$ cat src/rtl/load_store_unit.sv
// load_store_unit
//   Single-outstanding RV32I load/store unit. It accepts one CPU request,
//   issues one word-aligned memory access, and returns one response pulse.
//   States: IDLE (accept) -> ACCESS (mem_en held until ack/timeout) -> RESP.
//   Requests with an illegal funct3 (and misaligned half/word accesses when
//   trapping is enabled) skip ACCESS and respond with resp_err.
//
// Parameters
//   TIMEOUT : max ACCESS cycles without mem_ack before erroring (1..255)
//
// Build option
//   MISALIGN_TRAP_EN : when defined, misaligned LH/LHU/SH/LW/SW are errors;
//                      otherwise the low address bits are ignored and the
//                      aligned access is performed.
//
// Ports
//   clk, rst          : clock, synchronous active-high reset
//   req_*             : CPU request (valid/ready, write, funct3, addr, wdata, rd)
//   resp_*            : one-cycle completion (valid, rd, rdata, err)
//   mem_*             : word memory port (en, we, addr, wdata, rdata, ack)
module load_store_unit #(
  parameter int TIMEOUT = 16
) (
  input  logic        clk,
  input  logic        rst,
  input  logic        req_valid,
  output logic        req_ready,
  input  logic        req_write,
  input  logic [2:0]  req_funct3,
  input  logic [31:0] req_addr,
  input  logic [31:0] req_wdata,
  input  logic [4:0]  req_rd,
  output logic        resp_valid,
  output logic [4:0]  resp_rd,
  output logic [31:0] resp_rdata,
  output logic        resp_err,
  output logic        mem_en,
  output logic [3:0]  mem_we,
  output logic [31:0] mem_addr,
  output logic [31:0] mem_wdata,
  input  logic [31:0] mem_rdata,
  input  logic        mem_ack
);

  typedef enum logic [1:0] {
    ST_IDLE   = 2'd0,
    ST_ACCESS = 2'd1,
    ST_RESP   = 2'd2
  } state_e;

  localparam logic [7:0] LastCnt = 8'(TIMEOUT - 1);

  state_e      state_q, state_d;
  logic        write_q;
  logic [2:0]  funct3_q;
  logic [31:0] addr_q;
  logic [31:0] wdata_q;
  logic [4:0]  rd_q;
  logic [31:0] rdata_q;
  logic        err_q, err_d;
  logic [7:0]  cnt_q, cnt_d;

  // Request legality, decided on the incoming request while in IDLE.
  logic req_bad;
  always_comb begin
    // NOTE: every always_comb output gets a default first so no latch is inferred.
    req_bad = 1'b0;
    if (req_write) req_bad = (req_funct3 >= 3'b011);
    else           req_bad = (req_funct3 == 3'b011) || (req_funct3 == 3'b110) ||
                             (req_funct3 == 3'b111);
`ifdef MISALIGN_TRAP_EN
    if ((req_funct3[1:0] == 2'b01) && req_addr[0])            req_bad = 1'b1;
    if ((req_funct3[1:0] == 2'b10) && (req_addr[1:0] != 2'b00)) req_bad = 1'b1;
`endif
  end

  // Next-state logic.
  always_comb begin
    state_d = state_q;
    err_d   = err_q;
    cnt_d   = cnt_q;
    unique case (state_q)
      ST_IDLE: begin
        cnt_d = 8'd0;
        if (req_valid) begin
          err_d   = req_bad;
          state_d = req_bad ? ST_RESP : ST_ACCESS;
        end
      end
      ST_ACCESS: begin
        if (mem_ack) begin
          state_d = ST_RESP;
        end else if (cnt_q == LastCnt) begin
          err_d   = 1'b1;
          state_d = ST_RESP;
        end else begin
          cnt_d = cnt_q + 8'd1;
        end
      end
      ST_RESP:  state_d = ST_IDLE;
      default:  state_d = ST_IDLE;
    endcase
  end

  // NOTE: sequential state uses non-blocking assignments so every register
  // samples the pre-edge values regardless of statement order.
  always_ff @(posedge clk) begin
    if (rst) begin
      state_q  <= ST_IDLE;
      err_q    <= 1'b0;
      cnt_q    <= 8'd0;
      write_q  <= 1'b0;
      funct3_q <= 3'b000;
      addr_q   <= 32'd0;
      wdata_q  <= 32'd0;
      rd_q     <= 5'd0;
      rdata_q  <= 32'd0;
    end else begin
      state_q <= state_d;
      err_q   <= err_d;
      cnt_q   <= cnt_d;
      if (state_q == ST_IDLE && req_valid) begin
        write_q  <= req_write;
        funct3_q <= req_funct3;
        addr_q   <= req_addr;
        wdata_q  <= req_wdata;
        rd_q     <= req_rd;
      end
      if (state_q == ST_ACCESS && mem_ack) rdata_q <= mem_rdata;
    end
  end

  // Store byte enables and lane-replicated data.
  logic [3:0]  st_we;
  logic [31:0] st_wdata;
  always_comb begin
    st_we    = 4'b0000;
    st_wdata = wdata_q;
    unique case (funct3_q[1:0])
      2'b00: begin
        st_we    = 4'b0001 << addr_q[1:0];
        st_wdata = {4{wdata_q[7:0]}};
      end
      2'b01: begin
        st_we    = 4'b0011 << {addr_q[1], 1'b0};
        st_wdata = {2{wdata_q[15:0]}};
      end
      default: st_we = 4'b1111;
    endcase
  end

  // Load lane selection and extension from the captured word.
  logic [7:0]  ld_byte;
  logic [15:0] ld_half;
  logic [31:0] ld_data;
  always_comb begin
    ld_byte = rdata_q[8*addr_q[1:0] +: 8];
    ld_half = addr_q[1] ? rdata_q[31:16] : rdata_q[15:0];
    ld_data = 32'd0;
    unique case (funct3_q)
      3'b000:  ld_data = {{24{ld_byte[7]}}, ld_byte};
      3'b001:  ld_data = {{16{ld_half[15]}}, ld_half};
      3'b010:  ld_data = rdata_q;
      3'b100:  ld_data = {24'd0, ld_byte};
      3'b101:  ld_data = {16'd0, ld_half};
      default: ld_data = 32'd0;
    endcase
  end

  // Outputs are forced low combinationally while rst is high, so they read
  // zero even before the first reset edge has been taken.
  logic in_access, in_resp;
  assign in_access = !rst && (state_q == ST_ACCESS);
  assign in_resp   = !rst && (state_q == ST_RESP);

  assign req_ready  = !rst && (state_q == ST_IDLE);
  assign mem_en     = in_access;
  assign mem_addr   = in_access ? {addr_q[31:2], 2'b00} : 32'd0;
  assign mem_we     = (in_access && write_q) ? st_we : 4'b0000;
  assign mem_wdata  = (in_access && write_q) ? st_wdata : 32'd0;
  assign resp_valid = in_resp;
  assign resp_err   = in_resp && err_q;
  assign resp_rd    = (in_resp && !write_q) ? rd_q : 5'd0;
  assign resp_rdata = (in_resp && !write_q && !err_q) ? ld_data : 32'd0;

endmodule

$ cat config.mk
export PLATFORM = ihp-sg13g2
export DESIGN_NAME = load_store_unit
export DESIGN_NICKNAME = d
export VERILOG_FILES = /design/src/rtl/load_store_unit.sv
export SDC_FILE = /design/constraint.sdc
export NUM_CORES = 1
export LEC_CHECK = 0
export BUFFER_PORTS_ARGS = -buffer_cell sg13g2_buf_4
export CAP_MARGIN = 20
export CORE_MARGIN = 20
export CORE_UTILIZATION = 35
export CTS_CLUSTER_SIZE = 8
export DETAILED_ROUTE_END_ITERATION = 8
export GPL_ROUTABILITY_DRIVEN = 0
export HOLD_SLACK_MARGIN = 0.03
export PLACE_DENSITY = 0.62
export SLEW_MARGIN = 40
export SYNTH_ARGS = -nofsm -noshare
export SYNTH_HDL_FRONTEND = slang
export SYNTH_SLANG_ARGS = --single-unit
$ cat constraint.sdc
create_clock -name clk -period 2 [get_ports clk]
set_input_delay 0.3 -clock clk [delete_from_list [all_inputs] [get_ports clk]]
set_output_delay 0.3 -clock clk [all_outputs]
set_load 0.05 [all_outputs]
# == Word-level counts from Yosys, hierarchy flattened ==
# Index checks and enable logic that the tools add are counted.
# word_totals
mem_count,0
register_bits,116
word_cells,73
input_bits,109
rom_bits,0
latch_bits,0
ram_bits,0
out_inout_bits,109
# classes
n_eq_ne,16
n_bitwise,0
add_sub_neg,1
muxes,22
reduce_logical,21
n_shift,3
n_lt_le_gt_ge,1
n_mul,0
n_div,0
# op_table
op,count
$pmux W32 S5,1
$mux W32,3
$pmux W32 S2,1
$shiftx A32 B6 Y8,1
$mux W16,1
$mux W8,2
$pmux W8 S2,1
$eq A3 B3 Y1 const B,4
$logic_and A1 B1 Y1,9
$add A8 B1 Y8 const B,1
$eq A8 B4 Y1 const B,1
$mux W2,4
$ne A2 B2 Y1 const B,4
$pmux W4 S2,1
$eq A3 B2 Y1 const B,2
$mux W5,1
$eq A2 B1 Y1 const B,2
$logic_not A2 Y1,2
$mux W1,4
$mux W4,1
$pmux W2 S2,1
$reduce_and A4 Y1,1
$shl A1 B2 Y4 const A,1
$shl A2 B2 Y4 const A,1
other kinds (11),14

# == Depth between registers and ports, before layout ==
# Gate-level depths: netlist of the first run.
# logic_depth
depth_word,7
ltp_mapped,9
ltp_nobuf,4

# == Worst setup path after synthesis of the first run ==
# Ideal clock, no wire load.
# synth_path
path_kind,in2out
from,input port rst
to,output port resp_rdata[10]
path_slack_ps,497
stages,7
required_ps,1700
arrival_time_ps,1203
cell_sequence,buf_8 -> nand2b_2 -> nor3_2 -> nand2b_1 -> buf_4 -> buf_8 -> a21oi_1
# synth_via
elab_chain_len,5
# synth_lines
element,line_no,source
"start, declared",25,"input logic rst,"
$logic_not A1 Y1,174,assign in_resp = !rst && (state_q == ST_RESP);
$logic_and A1 B1 Y1,174,
$logic_and A1 B1 Y1 (2 in a row),184,assign resp_rdata = (in_resp && !write_q && !err_q) ? ld_data : 32'd0;
$mux W32,184,
"end, declared",35,"output logic [31:0] resp_rdata,"
# No other way between the ends.

# == Final worst setup path of the first run ==
# layout_path
from,register funct3_q[0]
to,output port mem_wdata[13]
# layout_via
elab_chain_len,3
word_cells_on_any_way,4
classes_between,eq/ne (1); mux (2); reduce/logical (1)
# layout_lines
element,line_no,source
"start, declared",55,logic [2:0] funct3_q;
"start signal, assigned",124,funct3_q <= req_funct3;
$eq A2 B1 Y1 / $logic_not A2 Y1 (equally long branches),139,unique case (funct3_q[1:0])
$pmux W32 S2 (*),139,
$mux W32 (*),180,assign mem_wdata = (in_access && write_q) ? st_wdata : 32'd0;
"end, declared",40,"output logic [31:0] mem_wdata,"
# Every way passes the cells marked *; elsewhere a longest branch is shown, timed or not.

==> qor.yml, run 1 <==
slowest_delay_ns: 0.24
numCtsBuffers: 49
final_common_cell: "nand2_1"
cap_violations: 0
wirelength_um: 32600
fin_crit_ns: 1.88
num_rows: 48
wl_per_cell_um: 26.4
worstSetupEndpointType: "output pin"
worst-path-buf-inv: 3
worst_hold_slack_ns: 0.0952
slew_headroom_pct: 84.9
min_period_over_period_pct: 94.2
cts_buffer_depth: 3
maxSlewViolCount: 0
seq_area_um2: 5680
port_buffers: 215
die_area_um2: 51300
start_kind: "flop"
cts_tree: "done"
grt_use_metal3_pct: 14.3
multiInputGateArea_um2: 5550
drv_fanout: 1
cp_slowest_cell: "or2_1"
syn_avg_cell_area_um2: 14.9
crit_required_ns: 1.70
grt_antenna_before_repair: 0
status: "finished, violations left"
vias: 6576
cellLeakagePower_nw: 1120
grt_max_degree: 17
yosysWarnings: 1
drc: 0
use_metal2_pct: 19.9
crit_type: "reg2out"
fin_skew_ns: 0.00521
crit_top_cell: "buf_1"
hold_viol_final: 0
ys_seq_area_share_pct: 46.7
hpwl_um: 26700
clkTransAtPathRegs_ns: 0.02
final_layout_size_suffix_gt1_share_pct: 24.5
min_path_type: "in2reg"
vias_per_cell: 5.32
ioPinCount: 218
final_cells: 1237
die_w_um: 226
rsz0062_at_grt: "no"
ys_types: 35
tapCellCount: 0
overflow: 0
dr.first_iter.drc_count: 331
dr.pass1.iters: 5
insertion_delay_ns: 0.37
grt_pass1_vias: 6915
core-area_um2: 33800
postLayoutCellArea_um2: 17600
power_density_nw_per_um2: 411
syn_inst: 818
final_util_pct: 52.1
cts_num_sinks: 116
grtUsagemetal4_pct: 0.0685
fin_tns_setup_ns: 0
dpl_cell_area_um2: 16000
root_buffer: "buf_8"
crit_family: "buffers and inverters"
top_usage_layer: "Metal2"
fillCellCount: 2035
cp.arrival_ns: 1.58
syn_area_um2: 12200
finalSetupViolCount: 0
layout_common_cells: "282 x nand2_1, 219 x buf_4, 158 x a21oi_1"
synth_seq_cells: 116
vdd_drop_max_mv: 11.7
grt_pass1_wl_um: 48600
grtUsageTotal_pct: 8.44
n_antenna_cell: 0
crit_fanout: 8
h-tree-depth: 5
initial_utilization_pct: 36.0
die_y_um: 226
areaGrowthSynthToFinish_pct: 44.6
cp_cell_sequence: "buf_1 > buf_1 > or2_1 > nand2_1 > a21oi_1 > buf_4"
nets: 1336
ant_nets: 0
worst_pin_slew_ns: 0.378
clock.fmax_ghz: 0.531
violations: "fanout limit"
dp.cells: 1172
routing by layer:
layer,wire [um],share of wire [%],vias to the layer above
Metal1,-,-,3497
Metal2,16300,50,2955
Metal3,15500,47,121
Metal4,846,2.6,3
Metal5,8,0.025,-
sequential cells by signal, summed over array words and instances, names as in the netlist:
| register | count |
|---|---|
| addr_q | 32 |
| cnt_q | 8 |
| err_q | 1 |
| funct3_q | 3 |
| rd_q | 5 |
| rdata_q | 32 |
| state_q | 2 |
| wdata_q | 32 |
| write_q | 1 |
where the power goes:
part | internal (mW) | switching, mW
clock | 2.38 | 0.952
sequential | 3.29 | 0.0607
combinational | 0.243 | 0.299
final timing paths:
check	slack (ns)	depth (start not counted)	endpoint	start
setup / recovery	0.12	6	mem_wdata[13]	funct3_q[0]
setup reg to reg	0.49	7	wdata_q[17]	state_q[0]
hold reg to reg	0.29	2	addr_q[27]	addr_q[27]
hold / removal	0.1	2	addr_q[31]	rst
cell type report:
type,count,area share (%)
Clock buffer,49,8.55
Clock inverter,12,0.371
Inverter,6,0.186
Multi-Input combinational cell,622,31.5
Sequential cell,116,32.3
Tie cell,118,4.87
Timing Repair Buffer,314,22.2
cell usage after synthesis:
cell      number  share of area [%]
a221oi_1       2               0.24
dfrbpq_1     116                 47
buf_16         1               0.37
tielo          1              0.060
a21oi_1      158                 12
o21ai_1        4               0.30
a22oi_1       17                1.5
or3_1          1               0.10
buf_1         19                1.1
nor2b_2        2               0.21
nand2b_2       1               0.12
nor4_1         2               0.18
mux2_1        28                4.2
nor2b_1        2               0.15
nor3_1         8               0.60
and3_1         2               0.21
and2_1        59                4.4
nand4_1        1              0.090
nor3_2         2               0.27
inv_1          6               0.27
nor2_1        17                1.0
and4_1         1               0.12
tiehi          1              0.060
nand3b_1       3               0.31
buf_4          3               0.36
nand2_1      282                 17
nand2b_1       6               0.45
buf_8         15                2.9
or2_1          3               0.22
a21oi_2       14                1.7
nor2_2         3               0.27
nand2_2        1              0.090
nand3_1        2               0.15
buf_2         34                2.5
or4_1          1               0.12
per-stage QoR:
step	power, mW	worst slack (ns)
6_report	7.23	0.116
2_1_floorplan	3.70	0.497
3_3_place_gp	3.91	0.271
5_1_grt	7.49	0.000366
4_1_cts	7.27	0.0126
3_5_place_dp	3.92	0.235
cells by family after synthesis:
logic type             share of synthesized area (%)
AND/OR/NAND/NOR                                 25.9
other                                          0.119
flip-flops                                      46.7
multiplexers                                    4.18
buffers and inverters                           7.58
AO/OA/AOI/OAI                                   15.5
repair_timing:
| item | in CTS | in global routing |
|---|---|---|
| endpoints found under the setup margin | 12 | 38 |
| hold buffers | 0 | 0 |
| pin swaps | 1 | 2 |
| gates resized for setup | 0 | 8 |
| setup buffers | 2 | 2 |
Note: power is estimated with default switching activity, not from simulation.
==> run 2, diff against run 1 <==
--- a/config.mk
+++ b/config.mk
@@ -5,15 +5,17 @@
 export SDC_FILE = /design/constraint.sdc
 export NUM_CORES = 1
 export LEC_CHECK = 0
+export ABC_AREA = 1
 export BUFFER_PORTS_ARGS = -buffer_cell sg13g2_buf_4
 export CAP_MARGIN = 20
 export CORE_MARGIN = 20
 export CORE_UTILIZATION = 35
+export CTS_CLUSTER_DIAMETER = 200
 export CTS_CLUSTER_SIZE = 8
 export DETAILED_ROUTE_END_ITERATION = 8
 export GPL_ROUTABILITY_DRIVEN = 0
 export HOLD_SLACK_MARGIN = 0.03
-export PLACE_DENSITY = 0.62
+export PLACE_DENSITY = 0.63
 export SLEW_MARGIN = 40
 export SYNTH_ARGS = -nofsm -noshare
 export SYNTH_HDL_FRONTEND = slang
==> constraint.sdc (replaced) <==
create_clock -name clk -period 1.9 [get_ports clk]
set_input_delay 0.285 -clock clk [delete_from_list [all_inputs] [get_ports clk]]
set_output_delay 0.285 -clock clk [all_outputs]
set_load 0.05 [all_outputs]
==> run 2 against run 1 <==
Sequential power increased by 7.8%. The run still ends with fanout limit unresolved. Critical endpoint is now resp_rdata[31]. Global-route usage shrank 0.34 points. Clock skew fell by 0.00093 ns. First-iteration DRC count is 24% lower. Sequential share of layout area about the same. Synthesized cell count increased by 2.8%. Via count decreased by 1.3%. Clock power up 4%. Core utilization rose by 2.1 points. Register-to-register slack gained 0.04 ns.
==> qor.yml, run 2 <==
status: "finished, violations left"
violations: "fanout limit"
synth_area_leaders: "dfrbpq_1 48%, a21oi_1 12%, o21ai_1 9.2%, inv_1 6.1%, nor2_1 5.3%"
slew_headroom_pct: 84.8  # about the same
fin_tns_setup_ns: 0  # unchanged
h-tree-depth: 5  # unchanged
synth_seq_cells: 116  # unchanged
die_y_um: 223  # -1.4%
crit_fanout: 7  # -1
numCtsBuffers: 49  # unchanged
grt_antenna_before_repair: 0  # unchanged
drc: 0  # unchanged
grt_pass1_wl_um: 46200  # -4.9%
ys_seq_area_share_pct: 48.4  # +1.6 points
min_period_over_period_pct: 93.6
insertion_delay_ns: 0.37  # about the same
final_util_pct: 54.2  # +2.1 points
worst_hold_slack_ns: 0.0827  # -0.0125 ns
seq_area_um2: 5690  # +0.13%
power_density_nw_per_um2: 443  # +7.7%
dp_slack_ns: 0.299  # +0.0642 ns
start_kind: "flop"
final_layout_size_suffix_gt1_share_pct: 26.1  # +1.6 points
maxSlewViolCount: 0  # unchanged
ant_nets: 0  # unchanged
fin_ws_ns: 0.122  # +0.00616 ns
cts_buffer_depth: 3  # unchanged
syn_avg_cell_area_um2: 14.0  # -6.0%
hold-path-cell-count: 3  # +1
synth_common_cells: "152 x a21oi_1, 132 x inv_1, 119 x o21ai_1, 116 x dfrbpq_1, 86 x nor2_1"
num_rows: 47  # -2.1%
wl_per_cell_um: 24.1  # -8.8%
grt_max_degree: 17  # unchanged
cap_violations: 0  # unchanged
clock.fmax_ghz: 0.562
core-area_um2: 32500  # -3.8%
fillCellCount: 1909  # -6.2%
min_from: "mem_rdata[14]"
worst_pin_slew_ns: 0.380  # +0.00209 ns
synth_area_leader_cell: "dfrbpq_1"
crit_required_ns: 1.62  # -0.08 ns
drv_fanout: 1  # unchanged
rrSetupSlack_ns: 0.53  # +0.04 ns
initial_utilization_pct: 36.2  # +0.17 points
vias: 6490  # -1.3%
final_common_cell: "buf_4"
wirelength_um: 30500  # -6.4%
syn_area_um2: 11800  # -3.4%
hpwl_um: 25200  # -5.9%
cp_slowest_cell: "dfrbpq_2"
multiInputGateArea_um2: 4680  # -16%
synth.most_common_cell: "a21oi_1"
hold_viol_final: 0  # unchanged
yosysWarnings: 1  # unchanged
grt_pass1_vias: 6736  # -2.6%
worst-path-buf-inv: 3  # unchanged
die_area_um2: 49800  # -2.8%
slowest_delay_ns: 0.22  # -0.02 ns
overflow: 0  # unchanged
r2r_cells: 7  # unchanged
hold_buffers: 0  # unchanged
cp_cell_sequence: "buf_1 > nor2_1 > a22oi_1 > nor2_2 > nor2_2 > buf_1 > a21oi_1 > buf_8"
min_path_type: "in2reg"
die_w_um: 223  # -1.4%
root_buffer: "buf_8"
synth_top_area_share_pct: 48.4  # +1.6 points
n_antenna_cell: 0  # unchanged
cts_tree: "done"
ioPinCount: 218  # unchanged
cp.arrival_ns: 1.49  # -0.09 ns
crit_family: "buffers and inverters"
syn_inst: 841  # +2.8%
finalSetupViolCount: 0  # unchanged
crit_type: "reg2out"
whs_endpoint: "rdata_q[14]"
layout_common_cells: "210 x buf_4, 152 x a21oi_1, 144 x inv_1"
fin_skew_ns: 0.00428  # -0.000927 ns
top_regs: "addr_q (32), rdata_q (32), wdata_q (32)"
vdd_drop_max_mv: 8.64  # -26%
clkTransAtPathRegs_ns: 0.03  # about the same
dr.first_iter.drc_count: 250  # -24%
vias_per_cell: 5.11  # -3.8%
timing.rr.end: "wdata_q[15]"
cts_num_sinks: 116  # unchanged
cellLeakagePower_nw: 1050  # -6.2%
grtUsageTotal_pct: 8.09  # -0.34 points
tapCellCount: 0  # unchanged
fin_crit_ns: 1.78
reg2reg_from: "state_q[1]"
worstSetupEndpointType: "output pin"
ys_types: 32  # -8.6%
areaGrowthSynthToFinish_pct: 49.8
nets: 1368  # +2.4%
dr.pass1.iters: 4  # -1
synth_ff_type: "dfrbpq_1"
port_buffers: 215  # unchanged
run 2: worst register-to-register path, delay by kind of cell, from the launching register on:
kind,cells,stage delay (ns)
AOI/OAI and AO/OA,2,0.16
buffers and inverters,4,0.56
DFF,1,0.20
and+or+nand+nor,1,0.33
run 2: per-layer routing:
layer	track usage [%]	vias up	share of wire, %	wire (um)
Metal3	13.3	67	45	13700
Metal4	0	2	1.7	512
Metal1	-	3565	-	-
Metal5	0	-	0.036	11
Metal2	19.7	2856	53	16300
run 2: layout make-up:
class | count | share of cell area, %
Sequential cell | 116 | 32.3
Multi-Input combinational cell | 520 | 26.6
Timing Repair Buffer | 316 | 22.8
Clock buffer | 49 | 8.55
Tie cell | 118 | 4.87
Inverter | 138 | 4.45
Clock inverter | 12 | 0.371
run 2: logic make-up (layout without fill, tap and decap cells):
group	Yosys count	count (layout)	synth area share (%)
compound gates	306	306	24.8
buf+inv	203	515	11.9
flops	116	116	48.4
other cells	2	118	0.124
simple gates	214	214	14.8
run 2: what timing repair did:
action | in CTS | in global routing
gates resized for setup | 6 | 31
pin swaps | 2 | 5
endpoints found under the hold margin | 0 | 0
endpoints found under the setup margin | 27 | 51
setup buffers | 2 | 5
run 2: where the power goes:
| group | switching, mW | internal (mW) |
|---|---|---|
| clock network | 0.974 | 2.51 |
| registers | 0.0702 | 3.54 |
| logic | 0.420 | 0.283 |
| total | 1.46 | 6.33 |
run 2: worst max-delay path by stage:
stage	startpoint	endpoint	slack, ns	cells after the start
floorplan	rst	resp_rdata[10]	0.20	6
finish	addr_q[1]	resp_rdata[31]	0.12	8
detailed placement	funct3_q[1]	resp_rdata[26]	0.30	8
CTS	addr_q[1]	resp_rdata[26]	0.01	8
global route	addr_q[0]	resp_rdata[20]	-0.001	9
global placement	addr_q[1]	resp_rdata[23]	0.37	8
run 2: stage by stage:
| step | total power, mW | std cells | instance area, um2 |
|---|---|---|---|
| detailed placement | 4.32 | 1201 | 15800 |
| global route | 8.08 | 1269 | 17600 |
| floorplan | 4.04 | 957 | 12600 |
| global placement | 4.31 | 1201 | 15800 |
| CTS | 7.84 | 1264 | 17400 |
| finish | 7.80 | 1269 | 17600 |
==> run 3, diff against run 2 <==
--- a/config.mk
+++ b/config.mk
@@ -8,6 +8,8 @@
 export ABC_AREA = 1
 export BUFFER_PORTS_ARGS = -buffer_cell sg13g2_buf_4
 export CAP_MARGIN = 20
+export CELL_PAD_IN_SITES_DETAIL_PLACEMENT = 0
+export CELL_PAD_IN_SITES_GLOBAL_PLACEMENT = 1
 export CORE_MARGIN = 20
 export CORE_UTILIZATION = 35
 export CTS_CLUSTER_DIAMETER = 200
@@ -15,7 +17,7 @@
 export DETAILED_ROUTE_END_ITERATION = 8
 export GPL_ROUTABILITY_DRIVEN = 0
 export HOLD_SLACK_MARGIN = 0.03
-export PLACE_DENSITY = 0.63
+export PLACE_DENSITY = 0.78
 export SLEW_MARGIN = 40
 export SYNTH_ARGS = -nofsm -noshare
 export SYNTH_HDL_FRONTEND = slang
==> run 3 against run 2 <==
The flow still finishes with violations (fanout limit). Global-route usage rose by 0.26 points. Total power is 0.48% higher. Flip-flop and latch count unchanged. Critical endpoint is now resp_rdata[3]. Largest cell class unchanged.
==> qor.yml, run 3 (synthesized netlist as in run 2, its figures left out) <==
status: "finished, violations left"
violations: "fanout limit"
start_kind: "flop"
port_buffers: 215  # unchanged
grt_pass1_wl_um: 47600  # +3.1%
p_comb_share_pct: 9.2  # +0.2 points
cp_cell_sequence: "inv_2 > nor3_2 > nand3_1 > buf_2 > buf_1 > a21oi_1 > buf_4"
p_switching_mw: 1.49  # +1.6%
final_layout_size_suffix_gt1_share_pct: 26.8  # +0.76 points
drc: 0  # unchanged
dr.pass1.iters: 4  # unchanged
cp_slowest_cell: "dfrbpq_2"
initial_utilization_pct: 36.2  # unchanged
core-area_um2: 32500  # unchanged
ioPinCount: 218  # unchanged
grt_antenna_before_repair: 0  # unchanged
h-tree-depth: 5  # unchanged
finalSetupViolCount: 0  # unchanged
seq_area_um2: 5690  # unchanged
crit_required_ns: 1.62  # about the same
nets: 1384  # +1.2%
clkTransAtPathRegs_ns: 0.03  # about the same
maxSlewViolCount: 0  # unchanged
worstSetupEndpointType: "output pin"
grt_pass1_vias: 6946  # +3.1%
die_y_um: 223  # unchanged
min_period_over_period_pct: 93.4  # -0.15 points
n_antenna_cell: 0  # unchanged
clockPowerShare_pct: 44.7  # about the same
power_density_nw_per_um2: 440  # -0.68%
drv_fanout: 1  # unchanged
fin_tns_setup_ns: 0  # unchanged
wl_per_cell_um: 24.5  # +1.7%
wirelength_um: 31400  # +3.0%
top_regs: "addr_q (32), rdata_q (32), wdata_q (32)"
hold_viol_final: 0  # unchanged
ant_nets: 0  # unchanged
wl_metal3_um: 14400  # +4.6%
cp.arrival_ns: 1.49  # about the same
dr.first_iter.drc_count: 277  # +11%
crit_type: "reg2out"
die_area_um2: 49800  # unchanged
slowest_delay_ns: 0.20  # -0.02 ns
multiInputGateArea_um2: 4710  # +0.62%
p_sw_share_pct: 19.0  # +0.21 points
root_buffer: "buf_8"
fin_skew_ns: 0.0132  # +0.00894 ns
dp_slack_ns: 0.282  # -0.0170 ns
insertion_delay_ns: 0.38  # about the same
min_path_type: "in2reg"
slew_headroom_pct: 83.6  # -1.3 points
metal4_length_um: 830  # +62%
grtUsageTotal_pct: 8.36  # +0.26 points
p_seq_share_pct: 46.1  # -0.2 points
cts_tree: "done"
p_int_mw: 6.34  # +0.23%
final_util_pct: 54.8  # +0.63 points
crit_fanout: 7  # unchanged
clock.fmax_ghz: 0.563  # +0.16%
worst_hold_slack_ns: 0.0766  # -0.00615 ns
fin_ws_ns: 0.125  # +0.00287 ns
tapCellCount: 0  # unchanged
dpl_cell_area_um2: 15800  # -0.10%
vias: 6545  # +0.85%
cts_buffer_depth: 3  # unchanged
num_rows: 47  # unchanged
wl_metal2_um: 16300  # -0.17%
areaGrowthSynthToFinish_pct: 51.5
cts_num_sinks: 116  # unchanged
cellLeakagePower_nw: 1040  # -0.82%
overflow: 0  # unchanged
final_common_cell: "buf_4"
vdd_drop_max_mv: 7.33  # -15%
fin_crit_ns: 1.78  # -0.00287 ns
rrSetupSlack_ns: 0.60  # +0.07 ns
layout_common_cells: "207 x buf_4, 148 x a21oi_1, 143 x inv_1"
die_w_um: 223  # unchanged
fillCellCount: 1896  # -0.68%
vias_per_cell: 5.09  # -0.41%
numCtsBuffers: 49  # unchanged
hpwl_um: 26000  # +3.3%
cap_violations: 0  # unchanged
rsz0062_at_grt: "yes"
grt_max_degree: 17  # unchanged
worst_pin_slew_ns: 0.412  # +0.0320 ns
postLayoutCellArea_um2: 17800  # +1.2%
[run 3: worst paths after layout]
path         cells after the start       endpoint           from
max                              7  resp_rdata[3]     state_q[1]
min                              3    rdata_q[11]  mem_rdata[11]
max reg2reg                      6      addr_q[8]     state_q[1]
min reg2reg                      2     addr_q[30]     addr_q[30]
[run 3: power by group through the flow]
| stage | clock [mW] | combinational (mW) | sequential (mW) |
|---|---|---|---|
| 4_1_cts | 3.54 | 0.697 | 3.61 |
| 6_report | 3.50 | 0.724 | 3.61 |
| 5_1_grt | 3.68 | 0.814 | 3.62 |
| 3_3_place_gp | 0 | 0.691 | 3.63 |
| 2_1_floorplan | 0 | 0.436 | 3.60 |
| 3_5_place_dp | 0 | 0.693 | 3.63 |
[run 3: repair_timing]
item / CTS / global route
pin swaps: 1 / 7
resized for setup: 10 / 45
setup buffers: 1 / 16
hold endpoints to repair: 0 / 4
hold buffers: 0 / 4
setup endpoints to repair: 40 / 64
[run 3: layout make-up]
type,instances,area share (%)
sequential,116,32.0
multi-input combinational,520,26.5
timing repair buffer,332,23.6
clock buffer,49,8.45
tie,118,4.81
inverter,138,4.39
clock inverter,12,0.367
[run 3: worst max-delay path: cells and delay by family, from the launching register on]
kind | cells | cell delay [ns]
simple gates | 2 | 0.26
buf+inv | 4 | 0.51
flops | 1 | 0.20
compound gates | 1 | 0.15
[run 3: routing by layer]
metal / GRT usage, % / share of wire (%) / vias up
Metal1: - / - / 3587
Metal5: 0 / 0 / -
Metal3: 13.9 / 46 / 118
Metal2: 20.2 / 52 / 2840
Metal4: 0 / 2.6 / 0
[run 3: per-stage QoR]
stage	instances	power [mW]
after floorplan	957	4.04
after global routing	1285	8.12
after CTS	1265	7.85
after detailed placement	1203	4.32
final	1285	7.83
after global placement	1203	4.32
